## src/rtl/iob_wb_pkg.sv

```systemverilog
// Shared constants for the IOb-to-Wishbone bridge:
// FSM state codes, termination causes, byte-lane helper.
package iob_wb_pkg;

  localparam logic [1:0] ST_IDLE = 2'd0;
  localparam logic [1:0] ST_BUS  = 2'd1;
  localparam logic [1:0] ST_RESP = 2'd2;

  localparam logic [1:0] TERM_ACK  = 2'd0;
  localparam logic [1:0] TERM_ERR  = 2'd1;
  localparam logic [1:0] TERM_TMO  = 2'd2;
  localparam logic [1:0] TERM_NONE = 2'd3;

  // WB_SEL_W: one select bit per data byte
  function automatic int wb_sel_w(input int data_w);
    return data_w / 8;
  endfunction

endpackage

```

## src/rtl/iob_iob2wishbone_if.sv

```systemverilog
// Bus bundle of the bridge: IOb request/response + Wishbone master.
// slave = bridge view, master = core/peripheral side view.
interface iob_iob2wishbone_if
  import iob_wb_pkg::*;
#(
  parameter int ADDR_W = 32,
  parameter int DATA_W = 32
);

  localparam int SEL_W = wb_sel_w(DATA_W);

  logic              valid_i;
  logic [ADDR_W-1:0] address_i;
  logic [DATA_W-1:0] wdata_i;
  logic [SEL_W-1:0]  wstrb_i;
  logic [DATA_W-1:0] rdata_o;
  logic              ready_o;
  logic              err_o;

  logic [ADDR_W-1:0] wb_addr_o;
  logic [SEL_W-1:0]  wb_select_o;
  logic              wb_we_o;
  logic              wb_cyc_o;
  logic              wb_stb_o;
  logic [DATA_W-1:0] wb_data_o;
  logic [DATA_W-1:0] wb_data_i;
  logic              wb_ack_i;
  logic              wb_error_i;

  modport slave (
    input  valid_i, address_i, wdata_i, wstrb_i,
    input  wb_data_i, wb_ack_i, wb_error_i,
    output rdata_o, ready_o, err_o,
    output wb_addr_o, wb_select_o, wb_we_o,
    output wb_cyc_o, wb_stb_o, wb_data_o
  );

  modport master (
    output valid_i, address_i, wdata_i, wstrb_i,
    output wb_data_i, wb_ack_i, wb_error_i,
    input  rdata_o, ready_o, err_o,
    input  wb_addr_o, wb_select_o, wb_we_o,
    input  wb_cyc_o, wb_stb_o, wb_data_o
  );

endinterface

```

## src/rtl/iob_wb_timer.sv

```systemverilog
// Bus-cycle watchdog: counts enabled cycles, tc_o in the TIMEOUT-th.
// Ports: clk_i, arst_i, clr_i (sync clear), en_i, tc_o. TIMEOUT=0 disables.
module iob_wb_timer #(
  parameter int TIMEOUT = 255
) (
  input  logic clk_i,
  input  logic arst_i,
  input  logic clr_i,
  input  logic en_i,
  output logic tc_o
);

  if (TIMEOUT == 0) begin : g_off
    logic unused_ok;
    assign unused_ok = ^{clk_i, arst_i, clr_i, en_i};
    assign tc_o = 1'b0;
  end else begin : g_on
    localparam int CW = $clog2(TIMEOUT + 1);
    localparam logic [CW-1:0] LAST = CW'(TIMEOUT - 1);

    logic [CW-1:0] cnt_q;
    logic [CW-1:0] cnt_d;

    always_comb begin
      cnt_d = cnt_q;
      if (clr_i) begin
        cnt_d = '0;
      end else if (en_i) begin
        cnt_d = cnt_q + 1'b1;
      end
    end

    always_ff @(posedge clk_i or posedge arst_i) begin
      if (arst_i) begin
        cnt_q <= '0;
      end else begin
        cnt_q <= cnt_d;
      end
    end

    // cnt_q counts completed cycles, so LAST marks the final one
    assign tc_o = en_i & (cnt_q == LAST);
  end

endmodule

```

## src/rtl/iob_iob2wishbone.sv

```systemverilog
// IOb slave -> Wishbone classic master, one transaction at a time.
// Ports: clk_i, arst_i (async, active-high), bus (slave modport).
module iob_iob2wishbone
  import iob_wb_pkg::*;
#(
  parameter int ADDR_W  = 32,
  parameter int DATA_W  = 32,
  parameter int TIMEOUT = 255
) (
  input  logic               clk_i,
  input  logic               arst_i,
  iob_iob2wishbone_if.slave  bus
);

  localparam int SEL_W = wb_sel_w(DATA_W);
  localparam logic [ADDR_W-1:0] LANE_M =
    ADDR_W'(SEL_W - 1);

  logic [1:0]        state_q, state_d;
  logic [ADDR_W-1:0] addr_q, addr_d;
  logic [DATA_W-1:0] wdat_q, wdat_d;
  logic [SEL_W-1:0]  sel_q, sel_d;
  logic              we_q, we_d;
  logic              cyc_q, cyc_d;
  logic              ready_q, ready_d;
  logic              err_q, err_d;
  logic [DATA_W-1:0] rdata_q, rdata_d;
  logic [1:0]        term;
  logic              in_bus;
  logic              tmo;

  assign in_bus = (state_q == ST_BUS);

  iob_wb_timer #(
    .TIMEOUT (TIMEOUT)
  ) u_timer (
    .clk_i  (clk_i),
    .arst_i (arst_i),
    .clr_i  (~in_bus),
    .en_i   (in_bus),
    .tc_o   (tmo)
  );

  // error beats ack beats timeout
  always_comb begin
    term = TERM_NONE;
    if (bus.wb_error_i) begin
      term = TERM_ERR;
    end else if (bus.wb_ack_i) begin
      term = TERM_ACK;
    end else if (tmo) begin
      term = TERM_TMO;
    end
  end

  always_comb begin
    state_d = state_q;
    addr_d  = addr_q;
    wdat_d  = wdat_q;
    sel_d   = sel_q;
    we_d    = we_q;
    cyc_d   = cyc_q;
    ready_d = 1'b0;
    err_d   = 1'b0;
    rdata_d = '0;
    unique case (1'b1)
      (state_q == ST_IDLE): begin
        if (bus.valid_i) begin
          addr_d  = bus.address_i & ~LANE_M;
          wdat_d  = bus.wdata_i;
          we_d    = |bus.wstrb_i;
          sel_d   = (|bus.wstrb_i) ? bus.wstrb_i : '1;
          cyc_d   = 1'b1;
          state_d = ST_BUS;
        end
      end
      (state_q == ST_BUS): begin
        if (term != TERM_NONE) begin
          cyc_d   = 1'b0;
          ready_d = 1'b1;
          err_d   = (term != TERM_ACK);
          if (!we_q) begin
            rdata_d = (term == TERM_ACK) ?
                      bus.wb_data_i : '1;
          end
          state_d = ST_RESP;
        end
      end
      (state_q == ST_RESP): begin
        state_d = ST_IDLE;
      end
      default: begin
        cyc_d   = 1'b0;
        state_d = ST_IDLE;
      end
    endcase
  end

  always_ff @(posedge clk_i or posedge arst_i) begin
    if (arst_i) begin
      state_q <= ST_IDLE;
      addr_q  <= '0;
      wdat_q  <= '0;
      sel_q   <= '0;
      we_q    <= 1'b0;
      cyc_q   <= 1'b0;
      ready_q <= 1'b0;
      err_q   <= 1'b0;
      rdata_q <= '0;
    end else begin
      state_q <= state_d;
      addr_q  <= addr_d;
      wdat_q  <= wdat_d;
      sel_q   <= sel_d;
      we_q    <= we_d;
      cyc_q   <= cyc_d;
      ready_q <= ready_d;
      err_q   <= err_d;
      rdata_q <= rdata_d;
    end
  end

  assign bus.wb_addr_o   = addr_q;
  assign bus.wb_data_o   = wdat_q;
  assign bus.wb_select_o = sel_q;
  assign bus.wb_we_o     = we_q;
  assign bus.wb_cyc_o    = cyc_q;
  assign bus.wb_stb_o    = cyc_q;
  assign bus.ready_o     = ready_q;
  assign bus.err_o       = err_q;
  assign bus.rdata_o     = rdata_q;

endmodule

```

## src/flat_wrapper.sv

```systemverilog
// flat-port wrapper written by rule: the top's interface ports become plain ports
module iob_iob2wishbone_flat import iob_wb_pkg::*;
#(
  parameter int ADDR_W  = 32,
  parameter int DATA_W  = 32,
  parameter int TIMEOUT = 255
)
  (clk_i, arst_i, bus_valid_i, bus_address_i, bus_wdata_i, bus_wstrb_i, bus_wb_data_i, bus_wb_ack_i, bus_wb_error_i, bus_rdata_o, bus_ready_o, bus_err_o, bus_wb_addr_o, bus_wb_select_o, bus_wb_we_o, bus_wb_cyc_o, bus_wb_stb_o, bus_wb_data_o);
  iob_iob2wishbone_if #(.ADDR_W(ADDR_W), .DATA_W(DATA_W)) bus_i ();
  input  logic clk_i;
  input  logic arst_i;
  input wire logic [$bits(bus_i.valid_i)-1:0] bus_valid_i;
  input wire logic [$bits(bus_i.address_i)-1:0] bus_address_i;
  input wire logic [$bits(bus_i.wdata_i)-1:0] bus_wdata_i;
  input wire logic [$bits(bus_i.wstrb_i)-1:0] bus_wstrb_i;
  input wire logic [$bits(bus_i.wb_data_i)-1:0] bus_wb_data_i;
  input wire logic [$bits(bus_i.wb_ack_i)-1:0] bus_wb_ack_i;
  input wire logic [$bits(bus_i.wb_error_i)-1:0] bus_wb_error_i;
  output wire logic [$bits(bus_i.rdata_o)-1:0] bus_rdata_o;
  output wire logic [$bits(bus_i.ready_o)-1:0] bus_ready_o;
  output wire logic [$bits(bus_i.err_o)-1:0] bus_err_o;
  output wire logic [$bits(bus_i.wb_addr_o)-1:0] bus_wb_addr_o;
  output wire logic [$bits(bus_i.wb_select_o)-1:0] bus_wb_select_o;
  output wire logic [$bits(bus_i.wb_we_o)-1:0] bus_wb_we_o;
  output wire logic [$bits(bus_i.wb_cyc_o)-1:0] bus_wb_cyc_o;
  output wire logic [$bits(bus_i.wb_stb_o)-1:0] bus_wb_stb_o;
  output wire logic [$bits(bus_i.wb_data_o)-1:0] bus_wb_data_o;
  assign bus_i.valid_i = bus_valid_i;
  assign bus_i.address_i = bus_address_i;
  assign bus_i.wdata_i = bus_wdata_i;
  assign bus_i.wstrb_i = bus_wstrb_i;
  assign bus_i.wb_data_i = bus_wb_data_i;
  assign bus_i.wb_ack_i = bus_wb_ack_i;
  assign bus_i.wb_error_i = bus_wb_error_i;
  assign bus_rdata_o = bus_i.rdata_o;
  assign bus_ready_o = bus_i.ready_o;
  assign bus_err_o = bus_i.err_o;
  assign bus_wb_addr_o = bus_i.wb_addr_o;
  assign bus_wb_select_o = bus_i.wb_select_o;
  assign bus_wb_we_o = bus_i.wb_we_o;
  assign bus_wb_cyc_o = bus_i.wb_cyc_o;
  assign bus_wb_stb_o = bus_i.wb_stb_o;
  assign bus_wb_data_o = bus_i.wb_data_o;
  iob_iob2wishbone #(.ADDR_W(ADDR_W), .DATA_W(DATA_W), .TIMEOUT(TIMEOUT)) u_core (.clk_i(clk_i), .arst_i(arst_i), .bus(bus_i));
endmodule
```

## config.mk

```make
export PLATFORM = asap7
export DESIGN_NAME = iob_iob2wishbone_flat
export DESIGN_NICKNAME = d
export VERILOG_FILES = /design/src/rtl/iob_wb_pkg.sv /design/src/rtl/iob_iob2wishbone_if.sv /design/src/rtl/iob_wb_timer.sv /design/src/rtl/iob_iob2wishbone.sv /design/src/flat_wrapper.sv
export SDC_FILE = /design/constraint.sdc
export NUM_CORES = 1
export LEC_CHECK = 0
export ABC_CLOCK_PERIOD_IN_PS = 330
export BUFFER_PORTS_ARGS = -buffer_cell BUFx4_ASAP7_75t_R
export CAP_MARGIN = 20
export CORE_MARGIN = 2
export CORE_UTILIZATION = 30
export CORNER = BC
export DETAILED_ROUTE_END_ITERATION = 8
export SLEW_MARGIN = 15
export SYNTH_ARGS = -nofsm -noshare
export SYNTH_HDL_FRONTEND = slang
export SYNTH_SLANG_ARGS = --single-unit
```

## constraint.sdc

```tcl
# times in ps, capacitances in fF
create_clock -name clk_i -period 330 [get_ports clk_i]
set_clock_uncertainty 10 [all_clocks]
set_input_delay 49.5 -clock clk_i [delete_from_list [all_inputs] [get_ports clk_i]]
set_output_delay 49.5 -clock clk_i [all_outputs]
set_load 5 [all_outputs]
```

==> impl_metrics.py, run 1 <==
metrics = {
    "pwr": {
        "finalPower_uw": 1910,
        "power.leakage_uw": 0.0507,
        "max-vdd-ir-drop_mv": 5.58,
        "pwr_density_cell_mw_per_mm2": 18400,
    },
    "floorplan": {
        "die_y_um": 19.8,
        "die_area_um2": 391,
        "die_w_um": 19.8,
        "start_util_pct": 30.9,
        "boundaryPins": 210,
        "rows": 57,
        "coreArea_um2": 242,
    },
    "synth": {
        "syn_avg_cell_area_um2": 0.153,
        "ys.warnings.count": 1,
        "postSynth.asyncResetShare_pct": 100,
        "synth.distinct_cells": 27,
        "synth_ff_type": "DFFASRHQNx1",
        "netlist_instances": 490,
        "yosys.area.top_type_share_pct": 56.8,
        "synth-seq-area-share_pct": 56.8,
        "ys_ff_latch": 112,
        "synth_common_cells": "112 x DFFASRHQNx1, 106 x INVx1, 64 x AOI21x1",
        "yosysTopAreaCell": "DFFASRHQNx1",
        "synth.most_common_cell": "DFFASRHQNx1",
        "syn_area_um2": 74.7,
        "synthTopCellsByArea": "DFFASRHQNx1 57%, AOI21x1 10%, OA21x2 8.5%, OR2x2 7.4%, INVx1 6.2%",
    },
    "global_route": {
        "gr-total-overflow": 0,
        "grt_util_all_layers_pct": 5.87,
        "grt_max_degree": 113,
        "grt_pass1_wl_mm": 2.88,
        "grt_pass1_vias": 4904,
    },
    "detailed_routing": {
        "initialDrtViolationCount": 97,
        "drtAntennaViolNets": 0,
        "wl_per_cell_um": 2.12,
        "dr.pass1.iters": 3,
        "drc_errors": 0,
        "via_per_inst": 5.84,
        "drt_wl_total_mm": 1.92,
        "vias": 5306,
    },
    "worst_setup_path": {
        "critical_path_cell_count": 4,
        "r2r-end": "u_core.bus.rdata_o[3]",
        "critPathKind": "flop to flop",
        "cp_num_buf_inv": 1,
        "arrival_ps": 254,
        "required_ps": 357,
        "crit_start": "u_core.u_timer.g_on.cnt_q[5]",
        "path_delay_family": "simple AND/OR/NAND/NOR gates",
        "cp_max_fo": 33,
        "critPathMaxStageDelay_ps": 58,
        "crit_path_cell_trace": "OR4x1 -> OR5x1 -> BUFx3 -> AOI21x1",
        "reg2regPathDepth": 4,
        "crit_end": "u_core.bus.rdata_o[3]",
        "reg2reg_setup_slack_ps": 103,
        "start_kind": "flop",
        "cp-end-kind": "flop",
        "slowest_stage": "DFFASRHQNx1",
        "reg2reg_from": "u_core.u_timer.g_on.cnt_q[5]",
    },
    "flow_run": {
        "maxCapViolations": 0,
    },
    "timing": {
        "rsz0062_at_grt": "no",
        "hold_viol": 0,
        "finalSetupTns_ps": 0,
        "final_period_minus_worst_setup_slack_ps": 227,
        "tightest_slew_ps": 196,
        "maxSlewHeadroom_pct": 38.7,
        "finalCritPeriodShare_pct": 68.7,
        "finalSetupViolCount": 0,
        "fmax_mhz": 4410,
        "drv_slew": 0,
    },
    "clock_network": {
        "h-tree-depth": 3,
        "postCtsSetupRepairBufs": 0,
        "post_cts_resize_count": 0,
        "cts_max_path_buffers": 2,
        "cts_tree": "built",
        "ctsHoldBuffers": 0,
        "cts_sinks": 112,
        "root_buffer": "BUFx4",
        "cts_buffers": 9,
        "clk_latency_ps": 51,
        "path_clk_slew_ps": 25,
    },
    "cells_and_area": {
        "multi_input_area_um2": 24.2,
        "synthToLayoutAreaGrowth_pct": 39.0,
        "nFillCells": 1224,
        "num-nets-final": 895,
        "drive_gt1_share_pct": 46.2,
        "seq_area_um2": 42.5,
        "antenna_cells": 0,
    },
    "placed_design": {
        "gp_congestion": 0.539,
        "port_buffers": 205,
        "place.detailed.hpwl_mm": 1.45,
    },
    "status": {
        "status": "complete, no violations",
    },
    "min_path": {
        "min_path_type": "input pin to flop",
    },
}
[worst min path at each step]
stage          cells past startpoint                endpoint               start  slack, ps
6_report                           3  u_core.bus.rdata_o[17]   bus_wb_data_i[17]          5
5_1_grt                            3  u_core.bus.rdata_o[20]   bus_wb_data_i[20]          1
4_1_cts                            3   u_core.bus.rdata_o[6]    bus_wb_data_i[6]          2
3_5_place_dp                       1      u_core.bus.wb_we_o  u_core.bus.wb_we_o         28
3_3_place_gp                       1      u_core.bus.wb_we_o  u_core.bus.wb_we_o         29
2_1_floorplan                      1      u_core.bus.wb_we_o  u_core.bus.wb_we_o         27
[registers in the layout, indices dropped and copies added (netlist names)]
register                   count
u_core.bus.wb_cyc_o            1
u_core.bus.wb_we_o             1
u_core.bus.wb_select_o         4
u_core.bus.rdata_o            32
u_core.u_timer.g_on.cnt_q      8
u_core.bus.wb_data_o          32
u_core.bus.err_o               1
u_core.state_q                 2
u_core.bus.ready_o             1
u_core.bus.wb_addr_o          30
[placed cells by master, fill, tap and decap left out, types with 2 or more instances in the layout]
master        count
BUFx4           214
DFFASRHQNx1     112
TIEHIx1         112
INVx1           105
AOI21x1          64
OR2x2            63
OA21x2           62
AND3x1            8
BUFx3             6
OA22x2            4
OAI21x1           4
OR3x1             4
OR4x1             3
NAND2x1           3
OR5x1             3
AO21x1            3
AOI211x1          3
INVx2             2
AND2x2            2
XOR2x2            2
TIELOx1           2
INVx5             2
CKINVDCx6p67      2
BUFx6f            2
[through the flow]
step / worst slack, ps / hold WS (ps) / instance area (um2) / instances / utilization (%)
after CTS: 114 / 2.19 / 104 / 909 / 42.9
after floorplan: 63.6 / 27.2 / 79.6 / 602 / -
after detailed placement: 118 / 28.4 / 101 / 893 / 41.9
after global placement: 117 / 29.0 / 101 / 893 / 41.9
final: 103 / 4.98 / 104 / 909 / 42.9
after global routing: 103 / 1.26 / 104 / 909 / 42.9
[area by class of cell]
class                   count  share of cell area (%)
clock buffers              10                    1.11
clock inverters             6                    1.26
repair buffers            213                    20.9
tie cells                 114                    4.80
flip-flops and latches    112                    40.9
multi-input cells         233                    23.3
inverters                 107                    4.53
well taps                 114                    3.20
[power breakdown]
group | internal, uW | switching (uW) | leakage [uW]
combinational | 429 | 497 | 0.0364
sequential | 634 | 49.9 | 0.0129
clock | 105 | 192 | 0.00147
total | 1170 | 739 | 0.0507
[cells by family (layout without fill, tap and decap cells)]
kind of cell	count (synthesis)	in the layout	synth area share (%)
compound gates	141	141	21.1
other cells	2	114	0.117
xor+xnor	2	2	0.429
simple gates	90	90	10.8
flops	112	112	56.8
buf+inv	143	336	10.7
[worst reg2reg max path, stage by stage, from the launching register on]
cell	delay (ps)
DFFASRHQNx1	58
OR4x1	31
OR5x1	32
BUFx3	34
AOI21x1	49
[per-layer routing]
metal	vias up	routed length (um)	share of wire, %	track usage [%]
M1	1994	-	-	-
M2	2866	686	36	12.1
M3	294	777	40	9.76
M4	152	228	12	3.43
M5	0	231	12	4.15
M6	0	0	0	0
M7	-	0	0	0
Note: power is estimated with default switching activity, not from simulation.
==> inputs of run 2 (changes only) <==
ABC_CLOCK_PERIOD_IN_PS = 230   (was 330)
clock period = 230 ps   (was 330 ps; I/O delays follow)
==> run 2 against run 1 <==
  * First-iteration DRC count fell by 18%
  * Largest power group unchanged
  * Core utilization rose by 4.1 points
  * Sequential share of layout area fell by 3.6 points
  * Highest routed layer unchanged
  * Global-route usage rose by 0.35 points
==> impl_metrics.py, run 2 (synthesized netlist as in run 1, its figures left out) <==
metrics = {
    "worst_setup_path": {
        "crit_path_cell_trace": "OR4x1 -> OR5x1 -> BUFx3 -> AOI21x1",
        "start_kind": "flop",
        "arrival_ps": 231,
        "path_delay_family": "simple AND/OR/NAND/NOR gates",
        "reg2reg_setup_slack_ps": 27,
        "slowest_stage": "DFFASRHQNx1",
        "cp_max_fo": 17,
        "reg2reg_from": "u_core.u_timer.g_on.cnt_q[4]",
        "critPathMaxStageDelay_ps": 56,
        "critPathKind": "flop to flop",
        "r2r-end": "u_core.bus.rdata_o[30]",
        "reg2regPathDepth": 4,
        "required_ps": 258,
        "cp_num_buf_inv": 1,
        "cp-end-kind": "flop",
        "critical_path_cell_count": 4,
    },
    "floorplan": {
        "start_util_pct": 30.9,
        "die_w_um": 19.8,
        "boundaryPins": 210,
        "coreArea_um2": 242,
        "rows": 57,
        "die_y_um": 19.8,
        "die_area_um2": 391,
    },
    "clock_network": {
        "cts_tree": "built",
        "postCtsSetupRepairBufs": 0,
        "cts_sinks": 112,
        "root_buffer": "BUFx4",
        "ctsHoldBuffers": 117,
        "post_cts_resize_count": 0,
        "cts_buffers": 9,
        "cts_max_path_buffers": 2,
        "path_clk_slew_ps": 26,
        "clk_latency_ps": 51,
        "h-tree-depth": 3,
    },
    "global_route": {
        "grt_pass1_vias": 5497,
        "top_usage_layer": "M2",
        "grt_use_m2_pct": 13.5,
        "grt_util_all_layers_pct": 6.22,
        "grt_util_m3_pct": 11.9,
        "grt_pass1_wl_mm": 3.10,
        "gr-total-overflow": 0,
        "grt_max_degree": 37,
        "grt_util_m4_pct": 2.67,
    },
    "detailed_routing": {
        "drt_wl_total_mm": 2.04,
        "vias": 5830,
        "dr.pass1.iters": 3,
        "initialDrtViolationCount": 80,
        "via_per_inst": 5.59,
        "drc_errors": 0,
        "drtAntennaViolNets": 0,
        "wl_per_cell_um": 1.95,
    },
    "timing": {
        "drv_slew": 0,
        "finalCritPeriodShare_pct": 88.4,
        "final_period_minus_worst_setup_slack_ps": 203,
        "fmax_mhz": 4920,
        "hold_viol": 0,
        "finalSetupViolCount": 0,
        "maxSlewHeadroom_pct": 71.3,
        "rsz0062_at_grt": "no",
        "finalHoldWorstSlack_ps": 2.36,
        "tightest_slew_ps": 91.9,
        "finalSetupTns_ps": 0,
    },
    "placed_design": {
        "place.detailed.hpwl_mm": 1.53,
        "gp_congestion": 0.543,
        "port_buffers": 205,
        "place_inst": 903,
    },
    "min_path": {
        "hold_path_end": "u_core.bus.rdata_o[13]",
        "hold_path_depth": 4,
        "min_path_type": "input pin to flop",
        "hp-start": "bus_wb_data_i[13]",
    },
    "cells_and_area": {
        "final_common_cell": "BUFx4",
        "synthToLayoutAreaGrowth_pct": 52.4,
        "drive_gt1_share_pct": 53.8,
        "nFillCells": 1240,
        "final_cells": 1043,
        "layout_common_cells": "214 x BUFx4, 124 x BUFx2, 112 x DFFASRHQNx1, 112 x TIEHIx1, 105 x INVx1",
        "num-nets-final": 1029,
        "antenna_cells": 0,
    },
    "pwr": {
        "power.leakage_uw": 0.0573,
        "max-vdd-ir-drop_mv": 7.55,
        "pwr_density_cell_mw_per_mm2": 24500,
        "finalPower_uw": 2790,
    },
    "flow_run": {
        "maxCapViolations": 0,
    },
    "status": {
        "status": "complete, no violations",
    },
}
[run 2: changes by cell type in the layout (fill, tap and decap cells not counted)]
| cell | delta |
|---|---|
| BUFx6f | +4 |
| INVx4 | -1 |
| AND3x2 | -1 |
| AND3x1 | +1 |
| BUFx3 | +6 |
| BUFx2 | +124 |
| BUFx12 | -1 |
| CKINVDCx8 | +1 |
| CKINVDCx6p67 | -1 |
| INVx3 | +1 |
| BUFx8 | +1 |
[run 2: worst register-to-register path, stage by stage (launching register included)]
cell	delay, ps
DFFASRHQNx1	56
OR4x1	30
OR5x1	41
BUFx3	34
AOI21x1	19
[run 2: where the power goes]
group          switching [uW]  internal [uW]  total [uW]
Clock                     273            140         413
Combinational             737            657        1390
Sequential               69.1            908         978
[run 2: layer usage]
metal,wire length [um],vias to the layer above,part of all wire (%)
M1,-,2262,-
M2,767,3137,38
M3,925,307,45
M4,199,124,9.8
M5,145,0,7.1
M6,0,0,0
M7,0,-,0
[run 2: layout make-up]
type,count,area (um2),area share [%]
Tie cell,114,4.99,4.38
Inverter,107,4.71,4.13
Clock inverter,6,1.27,1.11
Timing Repair Buffer,347,31.9,28.0
Multi-Input combinational cell,233,24.2,21.2
Clock buffer,10,1.09,0.960
Sequential cell,112,42.5,37.3
Tap cell,114,3.32,2.92
[run 2: worst max-delay path by stage]
stage               slack, ps                         start                endpoint
finish                     27  u_core.u_timer.g_on.cnt_q[4]  u_core.bus.rdata_o[30]
global route               20  u_core.u_timer.g_on.cnt_q[4]  u_core.bus.rdata_o[30]
CTS                        29  u_core.u_timer.g_on.cnt_q[4]  u_core.bus.rdata_o[27]
detailed placement         34  u_core.u_timer.g_on.cnt_q[4]  u_core.bus.rdata_o[27]
global placement           34  u_core.u_timer.g_on.cnt_q[4]  u_core.bus.rdata_o[23]
floorplan                  48  u_core.u_timer.g_on.cnt_q[5]  u_core.bus.rdata_o[10]
[run 2: metrics by stage]
step	util [%]	setup slack [ps]	cell area [um2]
after floorplan	-	47.9	79.7
after global placement	42.4	33.6	102
after detailed placement	42.4	34.2	102
after CTS	46.9	28.7	113
after global routing	47.1	20.5	114
final	47.1	26.8	114
==> inputs of run 3 (changes only) <==
GPL_ROUTABILITY_DRIVEN = 0   (was default)
GPL_TIMING_DRIVEN = 0   (was default)
==> run 3 against run 2 <==
  * Core utilization increased by 0.82 points
  * Maximum frequency is 3.1% higher
  * Flip-flop and latch count is the same
  * Power hardly changed
  * Final area up 1.7%
  * Cell count rose by 2.3%
  * Critical path depth up 1
  * Global-route usage grew 0.12 points
  * Combinational power about the same
  * Via count rose by 1.3%
  * Largest cell class unchanged
  * Largest power group unchanged
==> impl_metrics.py, run 3 (synthesized netlist as in run 1, its figures left out) <==
metrics = {
    "worst_setup_path": {
        "arrival_ps": 225,
        "start_kind": "flop",
        "critPathKind": "flop to flop",
        "crit_path_cell_trace": "OR4x1 -> OR5x1 -> BUFx6f -> BUFx12f -> AOI21x1",
        "required_ps": 258,
        "cp_max_fo": 10,
        "slowest_stage": "DFFASRHQNx1",
        "reg2regPathDepth": 5,
        "cp-end-kind": "flop",
        "critPathMaxStageDelay_ps": 58,
    },
    "timing": {
        "finalCritPeriodShare_pct": 85.7,
        "fmax_mhz": 5070,
        "finalSetupViolCount": 0,
        "maxSlewHeadroom_pct": 74.6,
        "finalSetupTns_ps": 0,
        "drv_slew": 0,
        "rsz0062_at_grt": "no",
        "hold_viol": 0,
        "tightest_slew_ps": 81.3,
        "final_period_minus_worst_setup_slack_ps": 197,
    },
    "pwr": {
        "pwr_density_cell_mw_per_mm2": 24100,
        "max-vdd-ir-drop_mv": 7.14,
        "power.leakage_uw": 0.0600,
    },
    "clock_network": {
        "path_clk_slew_ps": 25,
        "postCtsSetupRepairBufs": 0,
        "post_cts_resize_count": 0,
        "h-tree-depth": 3,
        "cts_tree": "built",
        "root_buffer": "BUFx4",
        "cts_buffers": 9,
        "clk_latency_ps": 52,
        "cts_max_path_buffers": 2,
        "cts_sinks": 112,
    },
    "detailed_routing": {
        "dr_wl_m4_um": 214,
        "via_per_inst": 5.54,
        "drc_errors": 0,
        "drt_wl_total_mm": 2.05,
        "routed.top_layer": "M5",
        "dr.pass1.iters": 4,
        "vias": 5908,
        "drtAntennaViolNets": 0,
        "wl_m3_um": 920,
        "wl_m2_um": 756,
        "initialDrtViolationCount": 140,
        "wl_per_cell_um": 1.92,
    },
    "cells_and_area": {
        "nFillCells": 1236,
        "num-nets-final": 1053,
        "drive_gt1_share_pct": 55.0,
        "final_common_cell": "BUFx4",
        "antenna_cells": 0,
        "synthToLayoutAreaGrowth_pct": 55.1,
        "final_core_util_pct": 47.9,
        "layout_common_cells": "212 x BUFx4, 158 x BUFx2, 112 x DFFASRHQNx1, 112 x TIEHIx1, 105 x INVx1",
    },
    "min_path": {
        "min_path_type": "input pin to flop",
        "hold_path_depth": 4,
    },
    "floorplan": {
        "start_util_pct": 30.9,
        "die_y_um": 19.8,
        "boundaryPins": 210,
        "rows": 57,
        "die_w_um": 19.8,
        "die_area_um2": 391,
        "coreArea_um2": 242,
    },
    "global_route": {
        "gr-total-overflow": 0,
        "grt_max_degree": 49,
        "grt_pass1_vias": 5647,
        "grt_pass1_wl_mm": 3.16,
        "grt_util_all_layers_pct": 6.34,
    },
    "placed_design": {
        "place.detailed.hpwl_mm": 1.57,
        "port_buffers": 203,
    },
    "flow_run": {
        "maxCapViolations": 0,
    },
    "status": {
        "status": "complete, no violations",
    },
}
run 3: cell types whose count changed in the layout (fill, tap and decap cells not counted), moves of 2 or more:
cell / change
BUFx6f: -5
BUFx4: -2
BUFx2: +34
BUFx3: -8
BUFx12f: +3
BUFx16f: +2
run 3: power breakdown:
group          switching, uW  leakage (uW)  total, uW  internal, uW
clock                    278       0.00130        401           123
sequential              60.9        0.0129        970           909
combinational            748        0.0458       1420           668
run 3: worst paths after layout:
| kind | from | to | slack (ps) |
|---|---|---|---|
| setup / recovery | u_core.u_timer.g_on.cnt_q[5] | u_core.bus.rdata_o[4] | 33 |
| setup reg to reg | u_core.u_timer.g_on.cnt_q[5] | u_core.bus.rdata_o[4] | 33 |
| min in group asynchronous | arst_i | u_core.bus.rdata_o[13] | 10 |
| hold / removal | bus_wb_data_i[2] | u_core.bus.rdata_o[2] | 3 |
| max in group asynchronous | arst_i | u_core.u_timer.g_on.cnt_q[1] | 138 |
| hold reg to reg | u_core.bus.wb_we_o | u_core.bus.wb_we_o | 30 |
run 3: timing repair:
action / CTS / global route
hold buffers: 127 / 3
endpoints found under the setup margin: 0 / 0
hold endpoints to repair: 118 / 3
run 3: cell type report:
cell class                 instances  area [um2]  share of cell area [%]
tie                              114        4.99                    4.30
buffer                            36        3.32                    2.87
timing repair buffer             335        30.8                    26.6
multi-input combinational        233        24.2                    20.9
clock buffer                       9       0.919                   0.793
clock inverter                     7        1.14                   0.981
inverter                         107        4.72                    4.08
sequential                       112        42.5                    36.6
tap                              114        3.32                    2.87
run 3: critical path, delay by kind of cell (launching register included):
kind                   cells  cell delay, ps
AOI/OAI and AO/OA          1               9
DFF                        1              58
and+or+nand+nor            2              65
buffers and inverters      2              37
run 3: through the flow:
| step | std cells | setup slack, ps | power (uW) | instance area [um2] | hold WS [ps] |
|---|---|---|---|---|---|
| after floorplan | 602 | 47.9 | 1860 | 79.7 | 27.2 |
| after global placement | 919 | 33.0 | 2370 | 104 | 28.4 |
| after detailed placement | 921 | 40.6 | 2370 | 104 | 29.5 |
| after CTS | 1064 | 35.3 | 2820 | 116 | 0.00615 |
| after global routing | 1067 | 28.9 | 2890 | 116 | 0.0588 |
| final | 1067 | 32.9 | 2790 | 116 | 2.54 |
run 3: layer usage:
| metal | up-vias | GRT usage, % |
|---|---|---|
| M5 | 0 | 2.99 |
| M3 | 346 | 12.0 |
| M1 | 2310 | - |
| M7 | - | 0 |
| M2 | 3125 | 13.7 |
| M4 | 127 | 2.56 |
| M6 | 0 | 0 |
